The PDK used here is IHP SG13G2 with a modified .lib file: the timing, capacitance and power values were changed, while the .lef, .gds and wire RC files are unchanged. All results below are for the modified .lib, and differ from what the original PDK gives.

`config.mk`:
```
export PLATFORM = ihp-sg13g2
export DESIGN_NAME = dsp_share_arbiter
export DESIGN_NICKNAME = d
export VERILOG_FILES = /design/src/rtl/dsp_share_arbiter.sv
export SDC_FILE = /design/constraint.sdc
export NUM_CORES = 1
export LEC_CHECK = 0
export BUFFER_PORTS_ARGS = -buffer_cell sg13g2_buf_2
export CAP_MARGIN = 20
export CORE_MARGIN = 25
export CORE_UTILIZATION = 40
export DETAILED_ROUTE_END_ITERATION = 8
export LIB_FILES = /design/modified/sg13g2_stdcell_typ_1p20V_25C.lib
export PLACE_DENSITY = 0.84
export REMOVE_ABC_BUFFERS = 1
export SYNTH_ARGS = -nofsm -noshare
export SYNTH_HDL_FRONTEND = slang
export SYNTH_SLANG_ARGS = --single-unit
```
`constraint.sdc`:
```
create_clock -name clk -period 1.5 [get_ports clk]
set_input_delay 0.225 -clock clk [delete_from_list [all_inputs] [get_ports clk]]
set_output_delay 0.225 -clock clk [all_outputs]
set_load 0.05 [all_outputs]
```
`src/rtl/dsp_share_arbiter.sv`:
```
// Round-robin sharing of one pipelined (D+-B)*A+-C DSP slice between two ports.
// Optional grant/stall counters: define DSP_SHARE_ARBITER_STATS_EN.
module dsp_share_arbiter #(
  parameter int DSP_LATENCY     = 4,
  parameter int C_SKEW          = 2,
  parameter int MAX_OUTSTANDING = 4
) (
  input  logic        clk,
  input  logic        rst,
  input  logic [1:0]  req_valid,
  output logic [1:0]  req_ready,
  input  logic [17:0] req_a0,
  input  logic [17:0] req_a1,
  input  logic [17:0] req_b0,
  input  logic [17:0] req_b1,
  input  logic [17:0] req_d0,
  input  logic [17:0] req_d1,
  input  logic [47:0] req_c0,
  input  logic [47:0] req_c1,
  output logic [17:0] dsp_a,
  output logic [17:0] dsp_b,
  output logic [17:0] dsp_d,
  output logic [47:0] dsp_c,
  output logic        dsp_rst_n,
  input  logic [47:0] dsp_p,
  output logic        rsp_valid,
  output logic        rsp_id,
  output logic [47:0] rsp_p
`ifdef DSP_SHARE_ARBITER_STATS_EN
  ,
  output logic [31:0] grant_cnt0,
  output logic [31:0] grant_cnt1,
  output logic [31:0] stall_cnt
`endif
);

  localparam logic [2:0] MAXO = 3'(MAX_OUTSTANDING);

  logic [1:0][2:0]              outst_q, outst_d;
  logic                         last_q, last_d;
  logic [DSP_LATENCY-1:0]       tv_q, tv_d;
  logic [DSP_LATENCY-1:0]       tid_q, tid_d;
  logic [C_SKEW-1:0][47:0]      c_q, c_d;
  logic [1:0]                   retire;
  logic [1:0]                   elig;
  logic [1:0]                   grant;
  logic                         gid;
  logic [47:0]                  c_in;

  assign rsp_valid = tv_q[DSP_LATENCY-1];
  assign rsp_id    = tid_q[DSP_LATENCY-1];
  assign rsp_p     = dsp_p;
  assign dsp_c     = c_q[C_SKEW-1];
  assign dsp_rst_n = ~rst;
  assign req_ready = grant;

  always_comb begin
    retire    = '0;
    elig      = '0;
    grant     = '0;
    gid       = 1'b0;
    dsp_a     = '0;
    dsp_b     = '0;
    dsp_d     = '0;
    c_in      = '0;
    retire[0] = rsp_valid & ~rsp_id;
    retire[1] = rsp_valid & rsp_id;
    // a slot retiring this cycle frees its credit immediately
    for (int i = 0; i < 2; i++) begin
      elig[i] = req_valid[i] &
                ((outst_q[i] - {2'b0, retire[i]}) < MAXO);
    end
    if (!rst) begin
      unique case (elig)
        2'b01:   grant = 2'b01;
        2'b10:   grant = 2'b10;
        2'b11:   grant = last_q ? 2'b01 : 2'b10;
        default: grant = 2'b00;
      endcase
    end
    gid = grant[1];
    unique case (1'b1)
      grant[0]: begin
        dsp_a = req_a0;
        dsp_b = req_b0;
        dsp_d = req_d0;
        c_in  = req_c0;
      end
      grant[1]: begin
        dsp_a = req_a1;
        dsp_b = req_b1;
        dsp_d = req_d1;
        c_in  = req_c1;
      end
      default: ;
    endcase
  end

  always_comb begin
    outst_d = outst_q;
    last_d  = last_q;
    tv_d    = '0;
    tid_d   = '0;
    c_d     = '0;
    for (int i = 0; i < 2; i++) begin
      outst_d[i] = outst_q[i] + {2'b0, grant[i]}
                 - {2'b0, retire[i]};
    end
    if (|grant) last_d = gid;
    tv_d[0]  = |grant;
    tid_d[0] = gid;
    for (int k = 1; k < DSP_LATENCY; k++) begin
      tv_d[k]  = tv_q[k-1];
      tid_d[k] = tid_q[k-1];
    end
    c_d[0] = c_in;
    for (int k = 1; k < C_SKEW; k++) begin
      c_d[k] = c_q[k-1];
    end
  end

  always_ff @(posedge clk) begin
    if (rst) begin
      outst_q <= '0;
      last_q  <= 1'b1;
      tv_q    <= '0;
      tid_q   <= '0;
      c_q     <= '0;
    end else begin
      outst_q <= outst_d;
      last_q  <= last_d;
      tv_q    <= tv_d;
      tid_q   <= tid_d;
      c_q     <= c_d;
    end
  end

`ifdef DSP_SHARE_ARBITER_STATS_EN
  logic [31:0] gc0_q, gc0_d;
  logic [31:0] gc1_q, gc1_d;
  logic [31:0] sc_q, sc_d;

  assign grant_cnt0 = gc0_q;
  assign grant_cnt1 = gc1_q;
  assign stall_cnt  = sc_q;

  always_comb begin
    gc0_d = gc0_q + {31'b0, grant[0]};
    gc1_d = gc1_q + {31'b0, grant[1]};
    sc_d  = sc_q + {31'b0, (|req_valid) & ~(|grant)};
  end

  always_ff @(posedge clk) begin
    if (rst) begin
      gc0_q <= '0;
      gc1_q <= '0;
      sc_q  <= '0;
    end else begin
      gc0_q <= gc0_d;
      gc1_q <= gc1_d;
      sc_q  <= sc_d;
    end
  end
`endif

endmodule

```
`ihp-sg13g2_excerpts/config.mk`:
```
# Some lines of ihp-sg13g2/config.mk
# A value set with ?= is a default, which the design's own settings replace.
export DONT_USE_CELLS += \
sg13g2_lgcp_1 \
sg13g2_sighold \
sg13g2_slgcp_1 \
sg13g2_dfrbp_2
export IO_PLACER_V ?= Metal2
export IO_PLACER_H ?= Metal3
export CORE_MARGIN ?= 17.5
export PLACE_DENSITY ?= 0.65
export MIN_ROUTING_LAYER    ?= Metal2
export MAX_ROUTING_LAYER    ?= Metal5
```
`ihp-sg13g2_excerpts/tech.lef`:
```
# Some lines of ihp-sg13g2/lef/sg13g2_tech.lef
LAYER Metal2
  TYPE ROUTING ;
  DIRECTION VERTICAL ;
  PITCH 0.48 ;
  WIDTH 0.20 ;
END Metal2
LAYER Metal3
  TYPE ROUTING ;
  DIRECTION HORIZONTAL ;
  PITCH 0.42 ;
  WIDTH 0.20 ;
END Metal3
LAYER Metal4
  TYPE ROUTING ;
  DIRECTION VERTICAL ;
  PITCH 0.48 ;
  WIDTH 0.20 ;
END Metal4
LAYER Metal5
  TYPE ROUTING ;
  DIRECTION HORIZONTAL ;
  PITCH 0.42 ;
  WIDTH 0.20 ;
END Metal5
# Some lines of ihp-sg13g2/lef/sg13g2_stdcell.lef
SITE CoreSite
  CLASS CORE ;
  SIZE 0.48 BY 3.78 ;
END CoreSite
```
`ihp-sg13g2_excerpts/setRC.tcl`:
```
# Some lines of ihp-sg13g2/setRC.tcl
# kohm/um and pF/um, for estimates until the routed wires are extracted.
set_layer_rc -layer Metal2 -resistance 2.53519E-03 -capacitance 1.69121E-04
set_layer_rc -layer Metal3 -resistance 1.54329E-03 -capacitance 1.82832E-04
set_layer_rc -layer Metal4 -resistance 6.31424E-04 -capacitance 1.66454E-04
set_layer_rc -layer Metal5 -resistance 6.84051E-04 -capacitance 8.57431E-05
set_wire_rc -signal -resistance 2.07259E-03 -capacitance 1.73072E-04
set_wire_rc -clock -resistance 2.48603E-03 -capacitance 1.44812E-04
```
`ihp-sg13g2_excerpts/modified/cells.lib`:
```
/* modified .lib: these are not the original PDK's values */
/* An excerpt, not the whole library; the values are the modified ones that the flow read. It holds,
   for a selection of cell families, the type with the most total area after synthesis. Some cells
   of the worst setup path after synthesis are included. Delay tables are given for some arcs of
   that path, cut to the rows and columns near its slews and loads. The other tables are samples,
   cut to their first index points. Other cells, attributes and tables are omitted. */
/* /design/modified/sg13g2_stdcell_typ_1p20V_25C.lib (modified) */
library (sg13g2_stdcell_typ_1p20V_25C) {
  delay_model : table_lookup;
  capacitive_load_unit (1,pf);
  leakage_power_unit : "1pW";
  time_unit : "1ns";
  voltage_unit : "1V";
  input_threshold_pct_fall : 50;
  input_threshold_pct_rise : 50;
  nom_voltage : 1.2;
  output_threshold_pct_fall : 50;
  output_threshold_pct_rise : 50;
  slew_lower_threshold_pct_fall : 20;
  slew_lower_threshold_pct_rise : 20;
  slew_upper_threshold_pct_fall : 80;
  slew_upper_threshold_pct_rise : 80;
  power_lut_template (POWER_7x7ds1) {
    variable_1 : input_transition_time;
    variable_2 : total_output_net_capacitance;
  }
  lu_table_template (TIMING_DELAY_7x7ds1) {
    variable_1 : input_net_transition;
    variable_2 : total_output_net_capacitance;
  }
  power_lut_template (passive_POWER_7x1ds1) {
    variable_1 : input_transition_time;
  }
  cell (sg13g2_a21oi_1) {
    area : 9.072;
    cell_leakage_power : 117.911;
    pin (Y) {
      direction : "output";
      function : "!((A1*A2)+B1)";
      timing () {
        related_pin : "A1";
        timing_sense : negative_unate;
        timing_type : combinational;
        cell_rise (TIMING_DELAY_7x7ds1) {
          index_1 ("0.0186, 0.0966, 0.174");
          index_2 ("0.001, 0.0234");
          values ( \
            "0.0680198, 0.259119", \
            "0.105339, 0.306185", \
            "0.125768, 0.345755" \
          );
        }
      }
    }
    pin (A1) {
      direction : "input";
      capacitance : 0.00226044;
      rise_capacitance : 0.00223944;
      fall_capacitance : 0.00228144;
    }
    pin (A2) {
      direction : "input";
      capacitance : 0.00228712;
      rise_capacitance : 0.00232187;
      fall_capacitance : 0.00225237;
    }
    pin (B1) {
      direction : "input";
      capacitance : 0.00215872;
      rise_capacitance : 0.0022116;
      fall_capacitance : 0.00210584;
    }
  }
  cell (sg13g2_and3_1) {
    area : 12.7008;
    cell_leakage_power : 274.258;
    pin (X) {
      direction : "output";
      function : "(A*B*C)";
      timing () {
        related_pin : "A";
        timing_sense : positive_unate;
        timing_type : combinational;
        cell_rise (TIMING_DELAY_7x7ds1) {
          index_1 ("0.0186, 0.0966, 0.174");
          index_2 ("0.001, 0.0234, 0.039");
          values ( \
            "0.0791124, 0.145647, 0.184334", \
            "0.107096, 0.17408, 0.213021", \
            "0.127467, 0.195802, 0.234762" \
          );
        }
      }
    }
    pin (A) {
      direction : "input";
      capacitance : 0.00220608;
      rise_capacitance : 0.00219988;
      fall_capacitance : 0.00221226;
    }
    pin (B) {
      direction : "input";
      capacitance : 0.00218754;
      rise_capacitance : 0.00222418;
      fall_capacitance : 0.00215089;
    }
    pin (C) {
      direction : "input";
      capacitance : 0.00219456;
      rise_capacitance : 0.00224165;
      fall_capacitance : 0.00214746;
    }
  }
  cell (sg13g2_buf_1) {
    area : 7.2576;
    cell_leakage_power : 219.531;
    pin (X) {
      direction : "output";
      function : "A";
    }
    pin (A) {
      direction : "input";
      capacitance : 0.00167491;
      rise_capacitance : 0.00169662;
      fall_capacitance : 0.0016532;
    }
  }
  cell (sg13g2_buf_8) {
    area : 23.5872;
    pin (X) {
      direction : "output";
      function : "A";
      timing () {
        related_pin : "A";
        timing_sense : positive_unate;
        timing_type : combinational;
        cell_fall (TIMING_DELAY_7x7ds1) {
          index_1 ("0.0966, 0.174");
          index_2 ("0.001, 0.1872");
          values ( \
            "0.0921822, 0.153595", \
            "0.114942, 0.178346" \
          );
        }
      }
    }
    pin (A) {
      direction : "input";
      capacitance : 0.00633868;
      rise_capacitance : 0.00644455;
      fall_capacitance : 0.00623281;
    }
  }
  cell (sg13g2_dfrbpq_1) {
    area : 48.9888;
    cell_leakage_power : 484.99;
    pin (Q) {
      direction : "output";
      function : "IQ";
      timing () {
        related_pin : "CLK";
        timing_sense : non_unate;
        timing_type : rising_edge;
        cell_fall (TIMING_DELAY_7x7ds1) {
          index_1 ("0.0186, 0.0966, 0.174");
          index_2 ("0.0234, 0.039, 0.0648");
          values ( \
            "0.26558, 0.309538, 0.382091", \
            "0.313503, 0.357636, 0.43015", \
            "0.345576, 0.38966, 0.462152" \
          );
        }
      }
    }
    pin (CLK) {
      direction : "input";
      capacitance : 0.00221574;
      rise_capacitance : 0.00237548;
      fall_capacitance : 0.00202938;
      internal_power () {
        rise_power (passive_POWER_7x1ds1) {
          index_1 ("0.0186, 0.0966");
          values ( \
            "0.0115991, 0.0111935" \
          );
        }
      }
    }
    pin (D) {
      direction : "input";
      capacitance : 0.0011357;
      rise_capacitance : 0.00112762;
      fall_capacitance : 0.00114378;
    }
    pin (RESET_B) {
      direction : "input";
      capacitance : 0.00406933;
      rise_capacitance : 0.00407727;
      fall_capacitance : 0.0040627;
    }
    ff (IQ,IQN) {
      clear : "RESET_B'";
      clocked_on : "CLK";
      next_state : "D";
    }
  }
  cell (sg13g2_inv_1) {
    area : 5.4432;
    cell_leakage_power : 121.596;
    pin (Y) {
      direction : "output";
      function : "!(A)";
      timing () {
        related_pin : "A";
        timing_sense : negative_unate;
        timing_type : combinational;
        cell_rise (TIMING_DELAY_7x7ds1) {
          index_1 ("0.0186, 0.0966, 0.174");
          index_2 ("0.001, 0.0234, 0.039");
          values ( \
            "0.0189195, 0.0781051, 0.117886", \
            "0.0366467, 0.117189, 0.158555", \
            "0.0455026, 0.148148, 0.194338" \
          );
        }
      }
    }
    pin (A) {
      direction : "input";
      capacitance : 0.00301082;
      rise_capacitance : 0.00306516;
      fall_capacitance : 0.0029565;
    }
  }
  cell (sg13g2_nand2_2) {
    area : 10.8864;
    pin (Y) {
      direction : "output";
      function : "!(A*B)";
      timing () {
        related_pin : "B";
        timing_sense : negative_unate;
        timing_type : combinational;
        cell_fall (TIMING_DELAY_7x7ds1) {
          index_1 ("0.0966, 0.174");
          index_2 ("0.001, 0.0468");
          values ( \
            "0.0854597, 0.253528", \
            "0.105382, 0.300537" \
          );
        }
      }
    }
    pin (A) {
      direction : "input";
      capacitance : 0.00385822;
      rise_capacitance : 0.00392211;
      fall_capacitance : 0.00379433;
    }
    pin (B) {
      direction : "input";
      capacitance : 0.00394206;
      rise_capacitance : 0.00410709;
      fall_capacitance : 0.00377703;
    }
  }
  cell (sg13g2_nand2b_2) {
    area : 14.5152;
    pin (Y) {
      direction : "output";
      function : "!(!A_N*B)";
      timing () {
        related_pin : "A_N";
        timing_sense : positive_unate;
        timing_type : combinational;
        cell_fall (TIMING_DELAY_7x7ds1) {
          index_1 ("0.174, 0.3294");
          index_2 ("0.001, 0.0468, 0.078");
          values ( \
            "0.221323, 0.378558, 0.478166", \
            "0.278943, 0.439875, 0.53959" \
          );
        }
      }
    }
    pin (A_N) {
      direction : "input";
      capacitance : 0.00151778;
      rise_capacitance : 0.00154014;
      fall_capacitance : 0.00149542;
    }
    pin (B) {
      direction : "input";
      capacitance : 0.00387481;
      rise_capacitance : 0.00393878;
      fall_capacitance : 0.00381083;
    }
  }
  cell (sg13g2_nand3_1) {
    area : 9.072;
    cell_leakage_power : 95.0314;
    pin (Y) {
      direction : "output";
      function : "!(A*B*C)";
      internal_power () {
        related_pin : "C";
        rise_power (POWER_7x7ds1) {
          index_1 ("0.0186, 0.0966");
          index_2 ("0.001, 0.0234");
          values ( \
            "0.00393495, 0.00395489", \
            "0.00357972, 0.00377637" \
          );
        }
      }
    }
    pin (A) {
      direction : "input";
      capacitance : 0.00198704;
      rise_capacitance : 0.00201186;
      fall_capacitance : 0.00196222;
    }
    pin (B) {
      direction : "input";
      capacitance : 0.00207655;
      rise_capacitance : 0.00214929;
      fall_capacitance : 0.00200381;
    }
    pin (C) {
      direction : "input";
      capacitance : 0.00205563;
      rise_capacitance : 0.00213917;
      fall_capacitance : 0.00197208;
    }
  }
  cell (sg13g2_nand4_1) {
    area : 10.8864;
    pin (Y) {
      direction : "output";
      function : "!(A*B*C*D)";
      timing () {
        related_pin : "D";
        timing_sense : negative_unate;
        timing_type : combinational;
        cell_rise (TIMING_DELAY_7x7ds1) {
          index_1 ("0.0186, 0.0966");
          index_2 ("0.001, 0.0234");
          values ( \
            "0.0509234, 0.149173", \
            "0.100692, 0.214496" \
          );
        }
      }
    }
    pin (A) {
      direction : "input";
      capacitance : 0.00198101;
      rise_capacitance : 0.0020027;
      fall_capacitance : 0.00195931;
    }
    pin (B) {
      direction : "input";
      capacitance : 0.00207713;
      rise_capacitance : 0.00214382;
      fall_capacitance : 0.00201045;
    }
    pin (C) {
      direction : "input";
      capacitance : 0.00209006;
      rise_capacitance : 0.00216551;
      fall_capacitance : 0.00201461;
    }
    pin (D) {
      direction : "input";
      capacitance : 0.00206954;
      rise_capacitance : 0.00215368;
      fall_capacitance : 0.00198542;
    }
  }
  cell (sg13g2_nor2b_1) {
    area : 9.072;
    cell_leakage_power : 144.586;
    pin (Y) {
      direction : "output";
      function : "!(A+!B_N)";
      timing () {
        related_pin : "A";
        timing_sense : negative_unate;
        timing_type : combinational;
        cell_rise (TIMING_DELAY_7x7ds1) {
          index_1 ("0.0186, 0.0966, 0.174");
          index_2 ("0.001, 0.0234");
          values ( \
            "0.0349688, 0.166407", \
            "0.0576716, 0.201326", \
            "0.0699101, 0.234434" \
          );
        }
      }
    }
    pin (A) {
      direction : "input";
      capacitance : 0.00216338;
      rise_capacitance : 0.00221806;
      fall_capacitance : 0.00210869;
    }
    pin (B_N) {
      direction : "input";
      capacitance : 0.00167679;
      rise_capacitance : 0.00169914;
      fall_capacitance : 0.00165445;
    }
  }
  cell (sg13g2_o21ai_1) {
    area : 9.072;
    cell_leakage_power : 120.308;
    pin (Y) {
      direction : "output";
      function : "!((A1+A2)*B1)";
      timing () {
        related_pin : "A2";
        timing_sense : negative_unate;
        timing_type : combinational;
        cell_rise (TIMING_DELAY_7x7ds1) {
          index_1 ("0.0186, 0.0966");
          index_2 ("0.0234, 0.039, 0.0648");
          values ( \
            "0.205546, 0.307549, 0.476053", \
            "0.239392, 0.34173, 0.510346" \
          );
        }
      }
      internal_power () {
        related_pin : "B1";
        rise_power (POWER_7x7ds1) {
          index_1 ("0.0186, 0.0966, 0.174");
          index_2 ("0.001, 0.0234, 0.039");
          values ( \
            "0.00212315, 0.002767, 0.00275744", \
            "0.00193088, 0.00247109, 0.00251995", \
            "0.00211677, 0.00228974, 0.00246069" \
          );
        }
      }
    }
    pin (A1) {
      direction : "input";
      capacitance : 0.00354013;
      rise_capacitance : 0.00363739;
      fall_capacitance : 0.00344287;
    }
    pin (A2) {
      direction : "input";
      capacitance : 0.00350763;
      rise_capacitance : 0.00370392;
      fall_capacitance : 0.00331134;
    }
    pin (B1) {
      direction : "input";
      capacitance : 0.00337011;
      rise_capacitance : 0.0034646;
      fall_capacitance : 0.00327562;
    }
  }
  cell (sg13g2_or3_1) {
    area : 12.7008;
    pin (X) {
      direction : "output";
      function : "(A+B+C)";
      timing () {
        related_pin : "B";
        timing_sense : positive_unate;
        timing_type : combinational;
        cell_fall (TIMING_DELAY_7x7ds1) {
          index_1 ("0.0186, 0.0966, 0.174");
          index_2 ("0.001, 0.0234");
          values ( \
            "0.196004, 0.310734", \
            "0.239096, 0.354236", \
            "0.271069, 0.388629" \
          );
        }
      }
    }
    pin (A) {
      direction : "input";
      capacitance : 0.00191973;
      rise_capacitance : 0.00192756;
      fall_capacitance : 0.00191191;
    }
    pin (B) {
      direction : "input";
      capacitance : 0.00187045;
      rise_capacitance : 0.00189764;
      fall_capacitance : 0.00184325;
    }
    pin (C) {
      direction : "input";
      capacitance : 0.00177828;
      rise_capacitance : 0.00184955;
      fall_capacitance : 0.00170702;
    }
  }
  cell (sg13g2_or4_1) {
    area : 14.5152;
    cell_leakage_power : 140.243;
    pin (X) {
      direction : "output";
      function : "(A+B+C+D)";
    }
    pin (A) {
      direction : "input";
      capacitance : 0.00191501;
      rise_capacitance : 0.00192475;
      fall_capacitance : 0.00190526;
    }
    pin (B) {
      direction : "input";
      capacitance : 0.00184789;
      rise_capacitance : 0.00187387;
      fall_capacitance : 0.00182192;
    }
    pin (C) {
      direction : "input";
      capacitance : 0.00182365;
      rise_capacitance : 0.00186137;
      fall_capacitance : 0.00178593;
    }
    pin (D) {
      direction : "input";
      capacitance : 0.00176289;
      rise_capacitance : 0.00184006;
      fall_capacitance : 0.00168573;
    }
  }
  cell (sg13g2_tiehi) {
    area : 7.2576;
    cell_leakage_power : 94.6477;
    pin (L_HI) {
      direction : "output";
      function : "1";
    }
  }
}
```
(results with the modified .lib)
# Yosys cells after proc, flatten, opt, wreduce, memory -nomap -nowiden
# Cells that the tools add are included.
dict set report word_totals {
  register_bits 111
}
dict set report classes {
  n_eq_ne 3
  n_lt_le_gt_ge 2
  reduce_logical 1
  bitwise_logic 6
  addsub 6
  mux 7
}
# operator count
set ops {}
lappend ops {{$pmux 18 s2} 3}
lappend ops {{$pmux 48 s2} 1}
lappend ops {{$sub 3x1->3} 4}
lappend ops {{$add 3x1->3} 2}
lappend ops {{$lt 3x3->1 const B} 2}
lappend ops {{$pmux 2 s3} 1}
lappend ops {{$and 1x1->1} 4}
lappend ops {{$eq 2x2->1 const B} 2}
lappend ops {{$mux 2} 2}
lappend ops {{$eq 2x1->1 const B} 1}
lappend ops {{$not 1->1} 2}
lappend ops {{$reduce_or 2->1} 1}

# Logic depth before layout (Yosys ltp)
dict set report logic_depth {
  word_depth 10
  mapped_depth 9
  depth_no_buf 5
}

# Worst setup path after synthesis
# Ideal clock, no wire load.
dict set report synth_path {
  path_kind {register -> output}
  from {register tid_q[3]}
  to {output port dsp_a[10]}
  stages_incl_launch_ff 10
  path_slack_ns -0.532
  n_path_buf 4
  t_arrival_ns 1.807
  cell_sequence {dfrbpq_1 nand2b_2 or3_1 buf_1 nand4_1 nand2_2 buf_8 buf_16 buf_16 o21ai_1}
}
dict set report synth_between {
  elab_chain_len 9
  elab_cells_between_ends 15
}
# element line_no
set synth_rtl {}
lappend synth_rtl {{from (decl)} 42} ;# logic [DSP_LATENCY-1:0] tid_q, tid_d;
lappend synth_rtl {{from (signal assigned)} 133} ;# tid_q <= tid_d;
lappend synth_rtl {{$not 1->1} 66} ;# retire[0] = rsp_valid & ~rsp_id;
lappend synth_rtl {{$and 1x1->1} 66}
lappend synth_rtl {{$sub 3x1->3} 71} ;# ((outst_q[i] - {2'b0, retire[i]}) < MAXO);
lappend synth_rtl {{$lt 3x3->1} 71}
lappend synth_rtl {{$and 1x1->1} 70} ;# elig[i] = req_valid[i] &
lappend synth_rtl {{$eq 2x2->1 / $eq 2x1->1 (equally long branches)} 74} ;# unique case (elig)
lappend synth_rtl {{$pmux 2 s3 (*)} 74}
lappend synth_rtl {{$mux 2 (*)} 73} ;# if (!rst) begin
lappend synth_rtl {{$pmux 18 s2 (*)} 82} ;# unique case (1'b1)
lappend synth_rtl {{to (decl)} 20} ;# output logic [17:0] dsp_a,
# Mark *: on every way between the ends. The rest lies on a longest branch, timed or not.

# Worst setup path after layout
dict set report layout_path {
  from {register outst_q[0] (netlist bit)}
  to {output port dsp_b[0]}
}
dict set report layout_between {
  elab_chain_len 7
  elab_cells_between_ends 9
}
# element line_no
set layout_rtl {}
lappend layout_rtl {{from (decl)} 39} ;# logic [1:0][2:0] outst_q, outst_d;
lappend layout_rtl {{from (signal assigned)} 130} ;# outst_q <= outst_d;
lappend layout_rtl {{$sub 3x1->3 (*)} 71}
lappend layout_rtl {{$lt 3x3->1 (*)} 71}
lappend layout_rtl {{$and 1x1->1 (*)} 70}
lappend layout_rtl {{$eq 2x2->1 / $eq 2x1->1 (equally long branches)} 74}
lappend layout_rtl {{$pmux 2 s3 (*)} 74}
lappend layout_rtl {{$mux 2 (*)} 73}
lappend layout_rtl {{$pmux 18 s2 (*)} 82}
lappend layout_rtl {{to (decl)} 21} ;# output logic [17:0] dsp_b,
# Marked as above.

# Cells and area after synthesis, for the excerpt's cell types
# cell count area_um2
set synth_cells_by_type {}
lappend synth_cells_by_type {dfrbpq_1 111 5437.8}
lappend synth_cells_by_type {nand3_1 106 961.6}
lappend synth_cells_by_type {o21ai_1 104 943.5}
lappend synth_cells_by_type {inv_1 108 587.9}
lappend synth_cells_by_type {buf_1 70 508.0}
lappend synth_cells_by_type {nor2b_1 56 508.0}
lappend synth_cells_by_type {buf_8 5 117.9}
lappend synth_cells_by_type {and3_1 3 38.1}
lappend synth_cells_by_type {a21oi_1 4 36.3}
lappend synth_cells_by_type {nand4_1 3 32.7}
lappend synth_cells_by_type {or4_1 2 29.0}
lappend synth_cells_by_type {or3_1 2 25.4}
lappend synth_cells_by_type {nand2b_2 1 14.5}
lappend synth_cells_by_type {nand2_2 1 10.9}
lappend synth_cells_by_type {tiehi 1 7.3}
lappend synth_cells_by_type {{other types (14)} 60 807.3}
lappend synth_cells_by_type {total 637 10066.2}

# Cell delays on the worst setup path before layout
# Ideal clock, no wire load.
dict set report synth_launch {
  path_kind {register -> output}
  launch_clock_arrival_ns 0.0000
}
# cell pins edges in_slew_ns output_load_pF cell_delay_ns
set synth_arcs {}
lappend synth_arcs {dfrbpq_1 {CLK to Q} {rise to fall} 0.0000 0.0576 0.3504}
lappend synth_arcs {nand2b_2 {A_N to Y} {fall to fall} 0.2293 0.0111 0.2767}
lappend synth_arcs {or3_1 {B to X} {fall to fall} 0.1352 0.0016 0.2584}
lappend synth_arcs {buf_1 {A to X} {fall to fall} 0.0482 0.0084 0.0769}
lappend synth_arcs {nand4_1 {D to Y} {fall to rise} 0.0338 0.0110 0.1059}
lappend synth_arcs {nand2_2 {B to Y} {rise to fall} 0.1110 0.0062 0.1089}
lappend synth_arcs {buf_8 {A to X} {fall to fall} 0.0970 0.0373 0.1043}
lappend synth_arcs {buf_16 {A to X} {fall to fall} 0.0293 0.0877 0.0770}
lappend synth_arcs {buf_16 {A to X} {fall to fall} 0.0299 0.0331 0.0683}
lappend synth_arcs {o21ai_1 {A2 to Y} {fall to rise} 0.0208 0.0500 0.3803}
dict set report synth_path_end {
  t_arrival_ns 1.8072
  required_time_ns 1.2750
  path_slack_ns -0.5322
}

(results with the modified .lib)
==> metrics.md <==
| Metric | Value |
|---|---|
| Status | finished with violations |
| Violations in the final reports | fanout limit, setup timing |
| Fraction of post-synthesis cell area in the top cell type by area | 0.540 |
| Number of slew-limit violations in the final report | 0 |
| Time the worst path needs with I/O delays and setup | 2.10 ns |
| Final hold violation count | 0 |
| NetSw | 1.44 mW |
| Fraction of power consumed by combinational cells | 0.189 |
| Maxcap violations | 0 |
| Setup CP Type | flip-flop to output port |
| FMAX | 476 MHz |
| Unique masters post-synth | 29 |
| Syn Area/Cell | 15.8 um^2 |
| Worst path top cell family by delay | simple AND/OR/NAND/NOR gates |
| Startpoint types | flip-flop |
| DP HPWL | 27.4 mm |
| Die ar. | 0.0435 mm^2 |
| Final std cell area, no fill | 0.0167 mm^2 |
| Count of final setup violators | 110 |
| Wire per inst | 34.7 um |
| Required time at the worst-slack endpoint | 1.27 ns |
| RSZ-0062 raised after global routing | yes |
| Crit share post-route | 1.40 |
| Crit path buf inv count | 3 |
| Clock tree from TritonCTS | built |
| Proportion of layout cells with a drive suffix above 1 | 0.376 |
| Wirelength, routed | 38.9 mm |
| Combinational family with the most area after synthesis | simple AND/OR/NAND/NOR gates |
| Number of vias after detailed routing | 6274 |
| Internal power contribution | 7.03 mW |
| Antenna cells | 0 |
| Number of instances in the synthesized netlist | 637 |
| Initial core utilization | 0.411 |
| Final layout net count | 1378 |
| Syn. warnings | 1 |
| Total number of tap cells | 0 |
| Worst setup slack for register-to-register paths | -0.28 ns |
| Largest stage delay on the critical path | 0.24 ns |
| Biggest area consumer among synthesized cells | sg13g2_dfrbpq_1 |
| Startpoint of the most critical register-to-register path | tid_q[3] |
| Slew headroom | 0.913 |
| Global-route wire length before repair | 49.3 mm |
| Reg-to-reg critical path endpoint | outst_q[1] |
| Number of remaining DRC errors | 0 |
| Share of the synthesized area in compound gates (AO/OA/AOI/OAI) | 0.104 |
| Part of the power in registers | 0.528 |
| Clock share of power | 0.283 |
| Detail Route Antenna Nets | 0 |
| Cell Pwr Density | 509 mW/mm^2 |
| Worst Clk Skew | 0.00582 ns |
| Biggest area contributors in the synthesized netlist | sg13g2_dfrbpq_1, sg13g2_nand3_1, sg13g2_o21ai_1 |
| Simple-gate share of the synthesized area | 0.191 |
| Clock tree root buffer cell | sg13g2_buf_8 |
| Die W | 209 um |
| Final Util | 0.681 |
| Yosys reg bits | 111 |
| Switching part of the total power | 0.170 |
| Maximum clock path buffer count | 2 |
| Depth of the CTS H-tree | 4 |
| VDD IR-drop max | 0.00508 V |
| Arr. time, crit path | 1.88 ns |
| Aggregate global routing overflow | 0 |
| Number of sinks handled by clock tree synthesis | 111 |
| Cell with the biggest individual delay on the critical path | sg13g2_dfrbpq_1 |
| Critical path endpoint category | output port |
| Cell area after placement | 0.0134 mm^2 |
| Crit-path cells | or2_1 > or3_1 > buf_1 > and4_2 > buf_1 > nand3_1 > o21ai_1 > buf_4 |
| Maximum number of pins on one net before global-route repair | 17 |
| Insertion delay to the later sink of the worst-skew pair | 0.24 ns |
| Clock-pin slew reported for the worst setup and hold paths after clock tree synthesis | 0.02 ns |
| Vertical die dimension | 209 um |
| Number of detailed-routing iterations run before antenna repair | 4 |
| Antenna violations before repair | 0 |
| Core region area | 0.0245 mm^2 |
| Number of max-fanout violations in the final report | 1 |
| Worst hold path stage count | 3 |
| Type of the most critical hold path | primary input to flip-flop |
| Register area share after synthesis | 0.540 |
| Number of violations reported at the end of detailed-routing iteration 0 | 509 |
| Hold path startpoint | req_c1[19] |
| Multiplexer area fraction after synthesis | 0 |
| Number of global-route vias before repair | 6121 |
| Post-synthesis share of cell area spent on xor and xnor gates | 0 |
| Number of filler instances in the final layout | 1046 |
| Mapped Area | 0.0101 mm^2 |
| Worst-margin pin slew | 0.217 ns |
| Layout area overhead | 65.5% |
| Worst path setup slack after routing | -0.601 ns |
| Global placer's final weighted congestion | 0.621 |
| Path depth of the worst reg2reg path | 14 |
| Most frequent CP cell | sg13g2_buf_1 |
| Number of buffers inserted by hold repair at cts | 0 |
| Leak Pwr | 1110 nW |
| Via-to-Cell Ratio | 5.60 |
| Max FO, Critical Path | 7 |
| Global routing usage summed across all routing layers | 0.107 |
| Hold EP | c_d[67] |
| # port buffers | 314 |
| Num CTS Buffers | 17 |
| Count of standard-cell rows | 41 |
| Boundary Pins | 411 |
==> kinds of logic after synthesis <==
kind of cell | after synthesis
AND/OR/NAND/NOR | 208
buffers and inverters | 204
AO/OA/AOI/OAI | 113
flip-flops | 111
other | 1
==> power by group through the flow <==
stage | Clock, mW | Sequential [mW] | Combinational, mW
2_1_floorplan | 0 | 4.60 | 0.505
3_3_place_gp | 0 | 4.50 | 1.07
3_5_place_dp | 0 | 4.50 | 1.09
4_1_cts | 2.45 | 4.47 | 1.35
5_1_grt | 2.56 | 4.48 | 1.68
6_report | 2.40 | 4.47 | 1.60
==> metrics by stage <==
step	instances	setup slack [ns]	hold slack (ns)	TNS (ns)	power [mW]
after floorplan	651	-1.88	0.286	-170.60	5.10
after global placement	1068	-0.185	0.295	-11.29	5.57
after detailed placement	1068	-0.217	0.296	-15.64	5.59
after CTS	1113	-0.343	0.146	-19.26	8.27
after global routing	1121	-0.681	0.145	-43.30	8.71
final	1121	-0.601	0.166	-34.78	8.47
==> worst min-delay path: stages <==
cell            delay [ns]
sg13g2_buf_2          0.05
sg13g2_inv_1          0.03
sg13g2_o21ai_1        0.05
==> synth_stat cells <==
cell type and instances:
sg13g2_dfrbpq_1 111, sg13g2_inv_1 108, sg13g2_nand3_1 106, sg13g2_o21ai_1 104
sg13g2_buf_1 70, sg13g2_nor2b_1 56, sg13g2_buf_2 14, sg13g2_nand2_1 8
sg13g2_buf_16 7, sg13g2_nor2_1 6, sg13g2_buf_8 5, sg13g2_nor3_1 5
sg13g2_a21oi_1 4, sg13g2_and2_1 4, sg13g2_and3_1 3, sg13g2_nand2b_1 3
sg13g2_nand4_1 3, sg13g2_or2_1 3, sg13g2_a221oi_1 2, sg13g2_a22oi_1 2
sg13g2_nand3b_1 2, sg13g2_nor4_1 2, sg13g2_or3_1 2, sg13g2_or4_1 2
sg13g2_a21o_1 1, sg13g2_and4_1 1, sg13g2_nand2_2 1, sg13g2_nand2b_2 1
sg13g2_tiehi 1
==> worst max-delay path by stage <==
stage | startpoint | depth (start not counted) | to
finish | outst_q[0] | 8 | dsp_b[0]
global route | outst_q[0] | 9 | dsp_b[5]
CTS | outst_q[1] | 10 | dsp_b[4]
detailed placement | tid_q[3] | 8 | dsp_b[4]
global placement | tid_q[3] | 8 | dsp_a[2]
floorplan | tid_q[3] | 5 | dsp_a[0]
==> timing repair <==
item	in CTS	in global routing
setup buffers	28	20
endpoints found under the setup margin	107	111
resized for setup	163	97
hold endpoints to repair	0	0
pin swaps	40	53
==> cell usage in the layout, fill, tap and decap left out, types with 11 or more instances in the layout <==
cell	count
sg13g2_buf_8	67
sg13g2_nand3_1	106
sg13g2_buf_16	45
sg13g2_tiehi	111
sg13g2_dfrbpq_1	110
sg13g2_buf_2	286
sg13g2_inv_1	108
sg13g2_buf_4	11
sg13g2_o21ai_1	104
sg13g2_buf_1	61
sg13g2_nor2b_1	56
==> registers in the layout (all words and copies together) (netlist names) <==
register,count
outst_q,6
last_q,1
tid_q,4
c_d,48
tv_q,4
dsp_c,48
==> area by class of cell <==
class	count	area [um^2]	share of cell area
multi-input cells	321	3000	0.180
repair buffers	452	6060	0.364
inverters	108	588	0.0353
flip-flops and latches	111	5440	0.327
clock buffers	18	758	0.0455
tie cells	111	806	0.0484
==> per-layer routing <==
| metal | GRT usage | vias up | routed length [um] | part of all wire |
|---|---|---|---|---|
| Metal2 | 0.236 | 2865 | 17400 | 0.45 |
| Metal4 | 0.00871 | 38 | 2720 | 0.070 |
| Metal3 | 0.172 | 425 | 17000 | 0.44 |
| Metal5 | 0.0177 | - | 1710 | 0.044 |
| Metal1 | - | 2946 | - | - |
Power figures use the tool's default switching activity.
